[src/rtl/param_mem_pkg.sv]
// Shared types and constants for the parametrised request/response memory.
package param_mem_pkg;

  typedef enum logic [1:0] {INIT, IDLE, WAIT, RESP} state_t;
  typedef enum logic [1:0] {OP_RD, OP_WR, OP_ERR} op_t;

  localparam int WAIT_W = 4;

  function automatic op_t decode_op(input logic w_en, input logic r_en, input logic in_range);
    if (!in_range || (w_en == r_en)) return OP_ERR;
    return w_en ? OP_WR : OP_RD;
  endfunction

endpackage

[src/rtl/param_mem_array.sv]
// Storage array: one byte-enabled synchronous write port, one synchronous read port.
module param_mem_array #(
  parameter  int DATA_W = 8,
  parameter  int ADDR_W = 7,
  parameter  int DEPTH  = 2**ADDR_W,
  localparam int BE_W   = DATA_W/8
) (
  input  logic              clk,
  input  logic              rst,
  input  logic              we,
  input  logic [ADDR_W-1:0] waddr,
  input  logic [BE_W-1:0]   wbe,
  input  logic [DATA_W-1:0] wdata,
  input  logic              re,
  input  logic [ADDR_W-1:0] raddr,
  output logic [DATA_W-1:0] rdata
);

  logic [DATA_W-1:0] mem [DEPTH];

  always_ff @(posedge clk) begin
    if (we) begin
      for (int unsigned i = 0; i < BE_W; i++) begin
        if (wbe[i]) mem[waddr][8*i +: 8] <= wdata[8*i +: 8];
      end
    end
  end

  always_ff @(posedge clk) begin
    if (rst)     rdata <= '0;
    else if (re) rdata <= mem[raddr];
  end

endmodule

[src/rtl/param_mem.sv]
// Single-port memory with ready/valid requests, wait states, error pulses and a post-reset clear sweep.
import param_mem_pkg::*;

module param_mem #(
  parameter  int DATA_W   = 8,
  parameter  int ADDR_W   = 7,
  parameter  int DEPTH    = 2**ADDR_W,
  parameter  int WAIT_CYC = 0,
  localparam int BE_W     = DATA_W/8
) (
  input  logic              clk,
  input  logic              rst,
  input  logic              en,
  input  logic              w_en,
  input  logic              r_en,
  input  logic [ADDR_W-1:0] addr,
  input  logic [DATA_W-1:0] wdata,
  input  logic [BE_W-1:0]   be,
  output logic              ready,
  output logic [DATA_W-1:0] rdata,
  output logic              rvalid,
  output logic              err
);

  state_t              state;
  op_t                 op;
  logic [ADDR_W-1:0]   req_addr;
  logic [DATA_W-1:0]   req_wdata;
  logic [BE_W-1:0]     req_be;
  logic [WAIT_W-1:0]   wait_cnt;
  logic [ADDR_W-1:0]   clear_cnt;
  logic                access;
  logic                in_range;

  logic                arr_we;
  logic [ADDR_W-1:0]   arr_waddr;
  logic [BE_W-1:0]     arr_wbe;
  logic [DATA_W-1:0]   arr_wdata;
  logic                arr_re;

  assign ready    = (state == IDLE);
  assign in_range = (int'(addr) < DEPTH);
  // WAIT is always entered once, even with WAIT_CYC=0, so the access edge is E(WAIT_CYC+1).
  assign access   = (state == WAIT) && (wait_cnt == '0);

  always_comb begin
    arr_we    = 1'b0;
    arr_waddr = req_addr;
    arr_wbe   = req_be;
    arr_wdata = req_wdata;
    arr_re    = 1'b0;
    if (state == INIT) begin
      arr_we    = 1'b1;
      arr_waddr = clear_cnt;
      arr_wbe   = '1;
      arr_wdata = '0;
    end else if (access && !rst) begin
      arr_we = (op == OP_WR);
      arr_re = (op == OP_RD);
    end
  end

  param_mem_array #(
    .DATA_W (DATA_W),
    .ADDR_W (ADDR_W),
    .DEPTH  (DEPTH)
  ) u_array (
    .clk   (clk),
    .rst   (rst),
    .we    (arr_we),
    .waddr (arr_waddr),
    .wbe   (arr_wbe),
    .wdata (arr_wdata),
    .re    (arr_re),
    .raddr (req_addr),
    .rdata (rdata)
  );

  always_ff @(posedge clk) begin
    if (rst) begin
      state     <= INIT;
      clear_cnt <= '0;
      wait_cnt  <= '0;
      rvalid    <= 1'b0;
      err       <= 1'b0;
    end else begin
      rvalid <= 1'b0;
      err    <= 1'b0;
      case (state)
        INIT: begin
          if (clear_cnt == ADDR_W'(DEPTH-1)) state <= IDLE;
          else                               clear_cnt <= clear_cnt + 1'b1;
        end
        IDLE: begin
          if (en) begin
            req_addr  <= addr;
            req_wdata <= wdata;
            req_be    <= be;
            op        <= decode_op(w_en, r_en, in_range);
            wait_cnt  <= WAIT_W'(WAIT_CYC);
            state     <= WAIT;
          end
        end
        WAIT: begin
          if (wait_cnt == '0) begin
            state  <= RESP;
            rvalid <= (op == OP_RD);
            err    <= (op == OP_ERR);
          end else begin
            wait_cnt <= wait_cnt - 1'b1;
          end
        end
        RESP:    state <= IDLE;
        default: state <= INIT;
      endcase
    end
  end

endmodule
[config.mk]
export PLATFORM = asap7
export DESIGN_NAME = param_mem
export DESIGN_NICKNAME = d
export VERILOG_FILES = /design/src/rtl/param_mem_pkg.sv /design/src/rtl/param_mem_array.sv /design/src/rtl/param_mem.sv
export SDC_FILE = /design/constraint.sdc
export NUM_CORES = 1
export LEC_CHECK = 0
export BUFFER_PORTS_ARGS = -buffer_cell BUFx3_ASAP7_75t_R
export CORE_MARGIN = 2
export CORE_UTILIZATION = 68
export CORNER = BC
export DETAILED_ROUTE_END_ITERATION = 7
export PLACE_DENSITY = 0.89
export SKIP_LAST_GASP = 1
export SLEW_MARGIN = 40
export SYNTH_ARGS = -nofsm -noshare
export SYNTH_HDL_FRONTEND = slang
export SYNTH_SLANG_ARGS = --single-unit
[constraint.sdc]
# times in ps, capacitances in fF
create_clock -name clk -period 620 [get_ports clk]
set_clock_uncertainty 20 [all_clocks]
set_input_delay 62 -clock clk [delete_from_list [all_inputs] [get_ports clk]]
set_output_delay 62 -clock clk [all_outputs]
set_load 2 [all_outputs]
# Word-level counts from Yosys, hierarchy flattened
# Memories as Yosys holds them, arrays and structs flattened. A register that Yosys moved wholly into a read port is not among the register bits.
# Cells that the tools add are included.
# op_classes
div_mod_pow	0
n_eq_ne	11
shifts	0
bitwise	4
n_mul	0
reduce_logical	12
n_mux	24
order_cmp	0
n_addsub	2
# op_table
operator	count
$mux 1	13
$mux 2	5
$reduce_and 3->1	3
$mux 4	2
$mux 8	1
$pmux 2 s4	1
$pmux 4 s2	1
$add 7x1->7 const B	1
$eq 7x7->1 const B	1
$mux 7	1
$eq 2x2->1 const B	3
$eq 2x1->1 const B	2
$logic_not 2->1	2
$logic_not 4->1	1
$ne 2x1->1 const B	2
$ne 2x2->1 const B	2
$not 1->1	4
$sub 4x1->4 const B	1
$reduce_or 3->1	1
$logic_and 1x1->1	2
$reduce_and 2->1	1
$reduce_bool 2->1	1
$eq 1x1->1	1
$logic_not 1->1	1
# word_totals
ram_bits	1024
mem_bits_ro	0
ff_bits	33
elab_cells	63
memories	1
latch_bits	0
input_bits	21
# memory_table
memory	words	word_bits	read_ports	rd_clocked_by_memory_dff	write_ports	line_no	rtl
u_array.mem	128	8	1	1	1	param_mem_array.sv:19	logic [DATA_W-1:0] mem [DEPTH];

# Logic depth before layout (Yosys ltp)
# Gate-level depths: netlist (run 1).
# depth
word_depth	7
mapped_depth	12

# Hierarchy
# A second synthesis (run 1) with hierarchy kept.
# unflattened
cells_unflattened	5573
area_unflattened_um2	715.411
# by_module_without_submodules
mod	seq_area_each_um2	area_each_um2	n_inst	cells_per_inst
param_mem_array	300.931	692.186	1	5396
param_mem	9.623	23.226	1	177

# Worst setup path before layout (run 1)
# OpenSTA, ideal clock, no wires.
# synth_timing
kind	input -> register
startpoint	input port rst
endpoint	memory u_array.mem[78][5]
path_slack_ps	316.8
arrival_ps	268.1
stages	11
path_cell_list	BUFx4f > INVx2 > AND4x2 > AOI21x1 > OR4x2 > BUFx6f > OR2x2 > BUFx6f > BUFx12f > NAND2x1 > OA21x2
# synth_via
elab_chain_cells	6
# synth_lines
item	line_no	rtl
from (decl)	param_mem.sv:12	input logic rst,
$logic_not 1->1	param_mem.sv:57	end else if (access && !rst) begin
$logic_and 1x1->1	param_mem.sv:57	
$mux 1	param_mem.sv:57	
$mux 1	param_mem.sv:52	if (state == INIT) begin
$mux 1	param_mem_array.sv:22	if (we) begin
$mux 1 (not written as such)	param_mem_array.sv:24	if (wbe[i]) mem[waddr][8*i +: 8] <= wdata[8*i +: 8];
to (decl)	param_mem_array.sv:19	
# Every way passes these cells.

==> metrics.md, run 1 <==
| Metric | Value |
|---|---|
| Avg Inst Size Synth | `0.130 µm²` |
| Worst-Skew Late Latency | `85 ps` |
| Tot Pwr | `4.81 mW` |
| Worst Tran Pin Value | `212 ps` |
| DR WL M3 | `7.77 mm` |
| Total congestion overflow | `0` |
| H-tree depth | `2` |
| Hold depth | `5` |
| DRC Markers | `0` |
| Reg2Reg Depth | `9` |
| M2 WL | `5.47 mm` |
| Setup crit start kind | `flip-flop` |
| Setup violators final | `0` |
| Layout Utilization | `68.1%` |
| CTS Buffer Depth | `3` |
| Vias | `49,637` |
| Hpwl dp | `9.70 mm` |
| RR Endpoint | `u_array.rdata[1]` |
| Global placement routability congestion | `0.589` |
| Worst-path clk slew | `20 ps` |
| CTS buffer count | `51` |
| Max Cap Viol | `0` |
| Clock sink count | `1,065` |
| First-pass GRT wire length | `24.0 mm` |
| Synthesized flop and latch total | `1,065` |
| IO Pins | `32` |
| FMAX | `2.20 GHz` |
| Total negative setup slack | `0 ps` |
| Area growth syn-to-layout | `-0.532%` |
| Leakage dissipation | `556 nW` |
| Net count after synthesis | `5,767` |
| IO Port Bufs | `31` |
| Largest net degree at the start of global routing | `129` |
| DR pass1 iterations | `7` |
| Largest family of logic cells by synthesized area | `compound AO/OA/AOI/OAI gates` |
| Drt total wl | `16.0 mm` |
| Worst-case hold path end point | `req_wdata[2]` |
| Synth cell types | `35` |
| Cells after Synth | `5,746` |
| Worst VDD drop | `4.00 mV` |
| Antenna Cells | `0` |
| Via-to-Cell Ratio | `8.64` |
| Worst-path maximum fanout | `85` |
| Crit-path max cell delay | `82 ps` |
| Cell row count | `122` |
| Rel. slew slack | `33.8%` |
| Initial DRC count | `1,383` |
| Max layer used | `M6` |
| Adder-cell share of the synthesized area | `0%` |
| Final non-filler cell total | `5,747` |
| DP Cell Count | `5,573` |
| Worst hold path startpoint | `wdata[2]` |
| CP arrival | `512 ps` |
| Final Critical Period | `455 ps` |
| M4 wire length | `2.44 mm` |
| Hold_ws | `3.61 ps` |
| Filler Cells Inserted | `5,023` |
| Die width | `37.1 µm` |
| CTS tree | `done` |
| XOR/XNOR Fraction of Synth Area | `0.0861%` |
| Placed cell areas | `710 µm²` |
| Share of layout cells above drive strength 1 | `34.6%` |
| R2r startpoint | `req_addr[0]` |
| Initial Utilization | `68.5%` |
| Worst EP required | `677 ps` |
| Total track usage | `13.3%` |
| Worst hold-check path type | `primary input to flip-flop` |
| Outcome | `complete, no violations` |
| Crit. End Element | `flip-flop` |
| Sequential cell area fraction in the yosys report | `41.7%` |
| Vias in the first global route | `42,654` |
| Crit-path cells | `BUFx6f > BUFx6f > BUFx16f > OA211x2 > OR3x1 > AO21x1 > AO21x1 > AO221x1 > OA211x2` |
| Compound-Gate Fraction of Synth Area | `25.0%` |
| Fraction of the mapped netlist area in simple logic gates | `24.0%` |
| Setup CP Type | `flip-flop to flip-flop` |
| R2R setup slack | `165 ps` |
| Final-stage net count | `5,420` |
| Antenna Nets Post-Route | `0` |
| Crit path max-delay cell type | `DFFHQNx3` |
| Post-synthesis cell area | `745 µm²` |
| Final worst path period share | `73.4%` |
| Slew Viols, Final | `0` |
| Chip height | `37.1 µm` |
| Syn. warnings | `1` |
| Post-CTS Setup Bufs | `0` |
| Avg WL per Cell | `2.79 µm` |
| Die Area | `1380 µm²` |
| Root Driver | `BUFx8` |
| Final Cell Area | `741 µm²` |
| Hold Fails Final Rpt | `0` |
| Core area | `1090 µm²` |
| RSZ-0062 raised after global routing | `false` |
| PwrDens | `6490 nW/µm²` |
| Setup WS post-layout | `165 ps` |
| Placement Setup Slack | `172 ps` |
routing by layer:
metal,track usage (%),vias up
M7,0,-
M6,0,0
M5,2.15,8
M4,3.15,260
M3,27.2,3907
M2,32.3,27049
M1,-,18413
layout by cell type, fill, tap and decap left out, drive strengths merged:
master,instances
AND2,102
AND3,157
AND4,16
AO21,298
AO221,8
AO222,7
AO32,11
AO33,14
AOI21,24
AOI211,57
BUF,235
CKINVDC,1
DFFHQN,1065
INV,369
NAND2,1356
NOR2,54
NOR3,1
OA21,929
OA211,378
OA33,2
OAI21,23
OR2,162
OR3,96
OR4,56
OR5,16
XNOR2,3
XOR2,1
what timing repair did:
| action | in CTS | in global routing |
|---|---|---|
| hold buffers | 64 | 0 |
| endpoints found under the hold margin | 30 | 0 |
| gates resized for setup | 0 | 0 |
| setup endpoints to repair | 0 | 0 |
final cells by class:
type	count	area [µm²]	share of cell area, %
Clock buffer	78	20.8	2.80
Clock inverter	17	1.65	0.222
Inverter	353	15.6	2.10
Multi-Input combinational cell	3771	366	49.4
Sequential cell	1065	311	41.9
Tap cell	306	8.92	1.20
Timing Repair Buffer	157	17.4	2.34
flip-flops by register name, summed over array words and instances (netlist names):
name and flops:
state 2, wait_cnt 4, err 1, req_wdata 8, clear_cnt 7, req_be 1, rvalid 1, u_array.mem 1024
op 2, u_array.rdata 8, req_addr 7
synthesized netlist by cell type, drive strengths merged:
library cell / n / area [µm²]
NAND2: 1356 / 119
DFFHQN: 1065 / 311
OA21: 929 / 94.8
BUF: 557 / 53.3
OA211: 378 / 44.1
INV: 353 / 15.5
AO21: 298 / 26.1
OR2: 162 / 14.2
AND3: 157 / 13.7
AND2: 102 / 9.04
OR3: 96 / 8.40
AOI211: 57 / 9.97
OR4: 56 / 5.77
NOR2: 54 / 4.72
AOI21: 24 / 2.80
OAI21: 23 / 2.68
AND4: 16 / 1.65
OR5: 16 / 1.87
AO33: 14 / 2.04
AO32: 11 / 1.28
AO221: 8 / 1.17
AO222: 7 / 1.22
XNOR2: 3 / 0.481
OA33: 2 / 0.292
NOR3: 1 / 0.160
XOR2: 1 / 0.160
report_power, final:
group          internal, mW  total [mW]  switching (mW)
Sequential             2.68        2.73          0.0493
Clock                 0.956        1.88           0.924
Combinational         0.119       0.205          0.0854
Total                  3.75        4.81            1.06
logic make-up (layout without fill, tap and decap cells):
| logic type | after synthesis | after routing |
|---|---|---|
| flip-flops | 1065 | 1065 |
| XOR/XNOR | 4 | 4 |
| AO/OA/AOI/OAI | 1751 | 1751 |
| AND/OR/NAND/NOR | 2016 | 2016 |
| buffers and inverters | 910 | 605 |
worst max-delay path, delay by kind of cell, from the launching register on:
kind                   cells  cell delay [ps]
AO/OA/AOI/OAI              5              147
buffers and inverters      3              101
flip-flops                 1               82
AND/OR/NAND/NOR            1               21
how the worst max path moves through the flow:
stage	start	to	slack [ps]	depth (start not counted)
floorplan	rst	u_array.mem[78][5]	317	11
global placement	req_addr[0]	u_array.mem[123][7]	176	7
detailed placement	req_addr[0]	u_array.mem[123][7]	172	7
CTS	req_addr[0]	u_array.mem[123][7]	163	7
global route	req_addr[4]	u_array.mem[16][7]	171	7
finish	req_addr[0]	u_array.rdata[1]	165	9
Note: power is estimated with default switching activity, not from simulation.
==> inputs of run 2 (changes only) <==
--- a/config.mk
+++ b/config.mk
@@ -5,12 +5,13 @@
 export SDC_FILE = /design/constraint.sdc
 export NUM_CORES = 1
 export LEC_CHECK = 0
+export ABC_AREA = 1
 export BUFFER_PORTS_ARGS = -buffer_cell BUFx3_ASAP7_75t_R
 export CORE_MARGIN = 2
-export CORE_UTILIZATION = 68
+export CORE_UTILIZATION = 64
 export CORNER = BC
 export DETAILED_ROUTE_END_ITERATION = 7
-export PLACE_DENSITY = 0.89
+export PLACE_DENSITY = 0.85
 export SKIP_LAST_GASP = 1
 export SLEW_MARGIN = 40
 export SYNTH_ARGS = -nofsm -noshare
==> constraint.sdc (replaced) <==
# times in ps, capacitances in fF
create_clock -name clk -period 450 [get_ports clk]
set_clock_uncertainty 20 [all_clocks]
set_input_delay 45 -clock clk [delete_from_list [all_inputs] [get_ports clk]]
set_output_delay 45 -clock clk [all_outputs]
set_load 2 [all_outputs]
==> run 2 against run 1 <==
Compared with the run above: via count grew 3.7%; hold slack improved by 4.8 ps; sequential power is 36% higher; synthesized cell count is 4.4% higher; synthesized area grew 9.5%; final cell count up 8.0%; critical path depth is 2 higher; flip-flop and latch count stayed put; non-clock buffer count up 138; maximum frequency rose by 17%; count of clock-buffer cells in the layout unchanged; utilization down 2.0 points.
==> metrics.md, run 2 <==
| Metric | Value |
|---|---|
| Max Cap Viol | `0 (unchanged)` |
| Worst setup startpoint | `req_addr[0]` |
| Setup crit end | `u_array.rdata[6]` |
| Outcome | `complete, no violations` |
| Hold Fails Final Rpt | `0 (unchanged)` |
| Most common cell after layout, fill and taps aside | `NOR2x1` |
| Kind of cell adding the most delay to the critical path | `flip-flops` |
| Synthesized flop and latch total | `1,065 (unchanged)` |
| Ys flop type | `DFFHQNx1` |
| Total track usage | `12.3% (-1.0 points)` |
| IO Pins | `32 (unchanged)` |
| Layout Utilization | `66.1% (-2.0 points)` |
| RSZ-0062 raised after global routing | `false` |
| IO Port Bufs | `31 (unchanged)` |
| Drt total wl | `16.4 mm (+2.6%)` |
| Top cell type by total area after synthesis | `DFFHQNx1` |
| Crit. End Element | `flip-flop` |
| Chip height | `39.7 µm (+7.0%)` |
| Synth cell types | `38 (+8.6%)` |
| RR Endpoint | `u_array.rdata[6]` |
| Total congestion overflow | `0 (unchanged)` |
| CTS buffer count | `53 (+3.9%)` |
| Largest net degree at the start of global routing | `85 (-34%)` |
| Clock sink count | `1,065 (unchanged)` |
| Antenna Nets Post-Route | `0 (unchanged)` |
| Vias in the first global route | `46,111 (+8.1%)` |
| Avg WL per Cell | `2.65 µm (-5.1%)` |
| Reg area | `311 µm² (about the same)` |
| Avg Inst Size Synth | `0.136 µm² (+4.9%)` |
| Reg2Reg Depth | `11 (+2)` |
| Sequential cell area fraction in the yosys report | `38.1% (-3.6 points)` |
| FMAX | `2.58 GHz (+17%)` |
| Initial Utilization | `64.7% (-3.7 points)` |
| Root Driver | `BUFx8` |
| Biggest register | `u_array.mem` |
| CP arrival | `433 ps (-79 ps)` |
| R2r startpoint | `req_addr[0]` |
| Max reg flops | `1,024 (unchanged)` |
| Leakage dissipation | `576 nW (+3.7%)` |
| Dominant cells by area after synthesis | `DFFHQNx1 (38%), OAI21x1 (17%), NOR2x1 (13%)` |
| Via-to-Cell Ratio | `8.29 (-4.0%)` |
| Crit-path max cell delay | `79 ps (-4 ps)` |
| Final non-filler cell total | `6,208 (+8.0%)` |
| PwrDens | `7840 nW/µm² (+21%)` |
| DP Cell Count | `5,994 (+7.6%)` |
| Final Critical Period | `387 ps (-67.6 ps)` |
| Commonest cells in the netlist | `NOR2x1 (1,244), OAI21x1 (1,167), DFFHQNx1 (1,065), AO21x1 (495), BUFx2 (329)` |
| First-pass GRT wire length | `25.4 mm (+5.8%)` |
| Final worst path period share | `86.1% (+13 points)` |
| Global placement routability congestion | `0.585 (-0.53%)` |
| Area growth syn-to-layout | `2.12%` |
| M2 WL | `5.94 mm (+8.6%)` |
| Post-synthesis cell area | `816 µm² (+9.5%)` |
| CTS tree | `done` |
| Syn. warnings | `1 (unchanged)` |
| Share of synthesized flip-flops with an asynchronous set or reset | `0% (unchanged)` |
| Top cell type's share of synthesized area | `38.1% (-3.6 points)` |
| Cell row count | `131 (+7.4%)` |
| Post-CTS Setup Bufs | `0 (unchanged)` |
| Tot Pwr | `6.54 mW (+36%)` |
| Worst VDD drop | `4.82 mV (+21%)` |
| Rel. slew slack | `31.4% (-2.4 points)` |
| Final-stage net count | `5,857 (+8.1%)` |
| Vias | `51,472 (+3.7%)` |
| Antenna Cells | `0 (unchanged)` |
| Total negative setup slack | `0 ps (unchanged)` |
| Share of layout cells above drive strength 1 | `12.2% (-22 points)` |
| Slew Viols, Final | `0 (unchanged)` |
| Crit path max-delay cell type | `DFFHQNx3` |
| Setup crit start kind | `flip-flop` |
| Setup CP Type | `flip-flop to flip-flop` |
| Critical path depth | `11 (+2)` |
| Placed cell areas | `800 µm² (+13%)` |
| Hpwl dp | `10.7 mm (+10%)` |
| Commonest cells after routing, fill and taps aside | `NOR2x1 (1,236), OAI21x1 (1,167), DFFHQNx1 (1,060), AO21x1 (495), NAND2x1 (304)` |
| Setup violators final | `0 (unchanged)` |
| CP bufs+invs | `2 (-1)` |
| Core area | `1260 µm² (+16%)` |
| DR pass1 iterations | `6 (-1)` |
| Initial DRC count | `1,102 (-20%)` |
| Worst hold-check path type | `primary input to flip-flop` |
| R2R setup slack | `63 ps (-102 ps)` |
| DR WL M3 | `8.52 mm (+9.7%)` |
| Worst-Skew Late Latency | `88 ps (+3 ps)` |
| Worst Tran Pin Value | `219 ps (+7.60 ps)` |
| Worst-path maximum fanout | `70 (-18%)` |
| H-tree depth | `2 (unchanged)` |
| CTS Buffer Depth | `3 (unchanged)` |
| Worst EP required | `496 ps (-182 ps)` |
| Crit-path cells | `BUFx6f > BUFx6f > NOR2x1 > AOI211x1 > NOR2x1 > OAI21x1 > AOI21x1 > OAI21x1 > AOI21x1 > NOR2x1 > AOI21x1` |
| Most common cell in the netlist | `NOR2x1` |
| Filler Cells Inserted | `5,955 (+19%)` |
| Die Area | `1580 µm² (+15%)` |
| DRC Markers | `0 (unchanged)` |
| Cells after Synth | `5,997 (+4.4%)` |
| Net count after synthesis | `6,018 (+4.4%)` |
| Final Cell Area | `833 µm² (+12%)` |
| Footprint of the multi-input gates | `446 µm² (+22%)` |
| M4 wire length | `1.61 mm (-34%)` |
| Die width | `39.7 µm (+7.0%)` |
| Worst-path clk slew | `18 ps (-3 ps)` |
| Largest regs | `u_array.mem x1024, req_wdata x8, u_array.rdata x8` |
[run 2: area by class of cell]
class / count / area share [%]
Timing Repair Buffer: 295 / 3.61
Inverter: 276 / 1.62
Sequential cell: 1065 / 37.3
Multi-Input combinational cell: 4145 / 53.6
Clock inverter: 21 / 0.304
Clock buffer: 78 / 2.47
Tap cell: 328 / 1.15
[run 2: tightest hold or removal path: stages]
cell    delay, ps
BUFx2          10
BUFx3          12
BUFx2          14
INVx1           5
BUFx2          12
AND3x1         12
AO32x1         15
[run 2: logic make-up (layout without fill, tap and decap cells)]
family | Yosys count | count (layout) | share of synthesized area, %
AOI/OAI and AO/OA | 2123 | 2123 | 29.8
and+or+nand+nor | 2021 | 2021 | 24.8
DFF | 1065 | 1065 | 38.1
buffers and inverters | 787 | 670 | 7.32
xor gates and xnor gates | 1 | 1 | 0.0197
[run 2: per-layer routing]
metal  vias to the layer above  track usage (%)
M2                       28781             29.2
M5                           2             2.02
M4                         258             1.59
M3                        2888             26.7
M7                           -                0
M6                           0                0
M1                       19543                -
[run 2: how the worst min path moves through the flow]
stage	from	endpoint	slack, ps	cells past startpoint
5_1_grt	en	state[0]	3	7
6_report	en	state[0]	8	7
3_5_place_dp	u_array.mem[71][3]	u_array.mem[71][3]	14	1
2_1_floorplan	u_array.mem[125][3]	u_array.mem[125][3]	13	1
4_1_cts	be	req_be	0.05	7
3_3_place_gp	u_array.mem[119][3]	u_array.mem[119][3]	14	1
[run 2: metrics by stage]
stage / hold WS (ps) / setup slack, ps
finish: 8.38 / 62.6
global route: 2.82 / 62.0
floorplan: 13.1 / 166
detailed placement: 14.1 / 82.2
CTS: 0.0546 / 85.0
global placement: 13.8 / 87.5
[run 2: power breakdown]
group | internal (mW) | switching (mW) | leakage, nW
registers | 3.65 | 0.0555 | 136
logic | 0.0970 | 0.105 | 418
clock network | 1.32 | 1.31 | 21.8
[run 2: repair_timing]
action,CTS,global route
hold buffers,108,0
endpoints found under the hold margin,40,0
gates resized for setup,0,0
==> inputs of run 3 (changes only) <==
--- a/config.mk
+++ b/config.mk
@@ -6,12 +6,12 @@
 export NUM_CORES = 1
 export LEC_CHECK = 0
 export ABC_AREA = 1
-export BUFFER_PORTS_ARGS = -buffer_cell BUFx3_ASAP7_75t_R
 export CORE_MARGIN = 2
 export CORE_UTILIZATION = 64
 export CORNER = BC
 export DETAILED_ROUTE_END_ITERATION = 7
-export PLACE_DENSITY = 0.85
+export DONT_BUFFER_PORTS = 1
+export PLACE_DENSITY = 0.84
 export SKIP_LAST_GASP = 1
 export SLEW_MARGIN = 40
 export SYNTH_ARGS = -nofsm -noshare
==> run 3 against run 2 <==
Compared with the run above: register-to-register slack about the same; final area about the same; maximum frequency about the same; wire length about the same; critical path depth down 2; die area unchanged; global-route usage about the same; clock power up 5%; power up 1.8%; critical endpoint is now u_array.mem[4][2].
==> metrics.md, run 3 (synthesis results as in run 2) <==
| Metric | Value |
|---|---|
| Area growth syn-to-layout | `2.05% (about the same)` |
| Worst Tran Pin Value | `219 ps (-0.908 ps)` |
| Total track usage | `12.3% (-0.026 points)` |
| Most common cell after layout, fill and taps aside | `NOR2x1` |
| Chip height | `39.7 µm (unchanged)` |
| Post-CTS Setup Bufs | `0 (unchanged)` |
| Worst-path clk slew | `20 ps (+2 ps)` |
| Share of layout cells above drive strength 1 | `12.1% (-0.13 points)` |
| Hold Fails Final Rpt | `0 (unchanged)` |
| Commonest cells after routing, fill and taps aside | `NOR2x1 (1,236), OAI21x1 (1,167), DFFHQNx1 (1,060), AO21x1 (495), NAND2x1 (304)` |
| Setup crit start kind | `flip-flop` |
| Root Driver | `BUFx8` |
| Cell row count | `131 (unchanged)` |
| First-pass GRT wire length | `25.3 mm (-0.50%)` |
| Global placement routability congestion | `0.580 (-0.96%)` |
| CTS buffer count | `53 (unchanged)` |
| Worst-path maximum fanout | `16 (-77%)` |
| Largest net degree at the start of global routing | `84 (-1.2%)` |
| Worst EP required | `500 ps (+5 ps)` |
| Vias in the first global route | `45,667 (-0.96%)` |
| Setup violators final | `0 (unchanged)` |
| Hpwl dp | `10.6 mm (-0.83%)` |
| Final-stage net count | `5,851 (-0.10%)` |
| Die Area | `1580 µm² (unchanged)` |
| CTS Buffer Depth | `3 (unchanged)` |
| Clock sink count | `1,065 (unchanged)` |
| Kind of cell adding the most delay to the critical path | `simple AND/OR/NAND/NOR gates` |
| IO Pins | `32 (unchanged)` |
| Final Critical Period | `387 ps (-0.251 ps)` |
| Core area | `1260 µm² (unchanged)` |
| Rel. slew slack | `31.7% (+0.28 points)` |
| Initial Utilization | `64.7% (unchanged)` |
| Biggest register | `u_array.mem` |
| Antenna Cells | `0 (unchanged)` |
| Total congestion overflow | `0 (unchanged)` |
| CTS tree | `done` |
| DP Cell Count | `5,978 (-0.27%)` |
| Outcome | `complete, no violations` |
| RSZ-0062 raised after global routing | `false` |
| Crit. End Element | `flip-flop` |
| Vias | `51,023 (-0.87%)` |
| Crit-path cells | `AND2x2 > BUFx3 > AOI21x1 > NOR2x2 > NAND2x2 > BUFx6f > NOR2x2 > NOR2x1 > AO21x1` |
| Post-CTS Resized | `0 (unchanged)` |
| CP arrival | `438 ps (+4 ps)` |
| Antenna Nets Post-Route | `0 (unchanged)` |
| FMAX | `2.58 GHz (about the same)` |
| Avg WL per Cell | `2.65 µm (+0.12%)` |
| Final non-filler cell total | `6,199 (-0.14%)` |
| Worst VDD drop | `4.52 mV (-6.3%)` |
| Setup CP Type | `flip-flop to flip-flop` |
| Leakage dissipation | `577 nW (+0.24%)` |
| DRC Markers | `0 (unchanged)` |
| Worst hold-check path type | `flip-flop to flip-flop` |
| Largest regs | `u_array.mem x1024, req_wdata x8, u_array.rdata x8` |
| Slew Viols, Final | `0 (unchanged)` |
| Crit path max-delay cell type | `DFFHQNx1` |
| Initial DRC count | `1,046 (-5.1%)` |
| Worst-Skew Late Latency | `85 ps (-3 ps)` |
| Crit-path max cell delay | `64 ps (-15 ps)` |
| Die width | `39.7 µm (unchanged)` |
| Max Cap Viol | `0 (unchanged)` |
| Filler Cells Inserted | `6,063 (+1.8%)` |
| CP bufs+invs | `2 (unchanged)` |
| PwrDens | `7990 nW/µm² (+1.9%)` |
| H-tree depth | `2 (unchanged)` |
| DR pass1 iterations | `5 (-1)` |
| Hold_buf cts | `121 (+12%)` |
| Final worst path period share | `86.0% (about the same)` |
| Most used cell, CP | `NOR2x2` |
| Via-to-Cell Ratio | `8.23 (-0.73%)` |
| Drt total wl | `16.4 mm (about the same)` |
| Max reg flops | `1,024 (unchanged)` |
| Total negative setup slack | `0 ps (unchanged)` |
| IO Port Bufs | `0 (-100%)` |
run 3: cell types whose count changed in the layout (fill, tap and decap cells not counted), moves of 3 or more:
cell,delta
BUFx3,-5
BUFx6f,-11
INVx6,+3
BUFx16f,-3
BUFx24,+6
BUFx2,+10
INVx3,-10
run 3: final cells by class:
class	count	area [µm²]	share of cell area (%)
clock buffer	82	22.7	2.73
sequential	1065	311	37.3
inverter	276	13.5	1.62
tap	328	9.56	1.15
clock inverter	14	1.60	0.193
multi-input combinational	4145	446	53.6
timing repair buffer	289	28.2	3.39
run 3: final timing paths:
check,cells past startpoint,endpoint,startpoint,slack (ps)
setup / recovery,9,u_array.mem[4][2],state[1],63
hold / removal,1,u_array.mem[71][4],u_array.mem[71][4],14
hold reg to reg,1,u_array.mem[71][4],u_array.mem[71][4],14
setup reg to reg,9,u_array.mem[4][2],state[1],63
run 3: metal layers:
metal | track usage (%) | vias up | wire, µm
M3 | 26.7 | 2694 | 8550
M7 | 0 | - | 0
M1 | - | 19527 | -
M2 | 29.3 | 28587 | 6050
M6 | 0 | 0 | 1
M4 | 1.76 | 213 | 1560
M5 | 1.60 | 2 | 268
run 3: where the power goes:
group          switching, mW  internal [mW]
logic                  0.103         0.0889
registers             0.0552           3.65
clock network           1.30           1.45
total                   1.46           5.19
run 3: per-stage QoR:
step,total power [mW],setup WS [ps],area (µm²),hold slack [ps],utilization [%]
after detailed placement,4.02,84.9,798,14.1,63.3
after CTS,6.66,85.4,831,1.03,66.0
after global placement,4.01,87.1,798,13.9,63.3
after floorplan,4.00,166,816,13.1,-
after global routing,6.76,59.7,833,6.73,66.1
final,6.65,62.8,833,14.1,66.1
run 3: worst register-to-register path, delay by kind of cell (launching register included):
family	cells	stage delay (ps)
simple gates	5	161
buf+inv	2	81
flops	1	64
compound gates	2	48
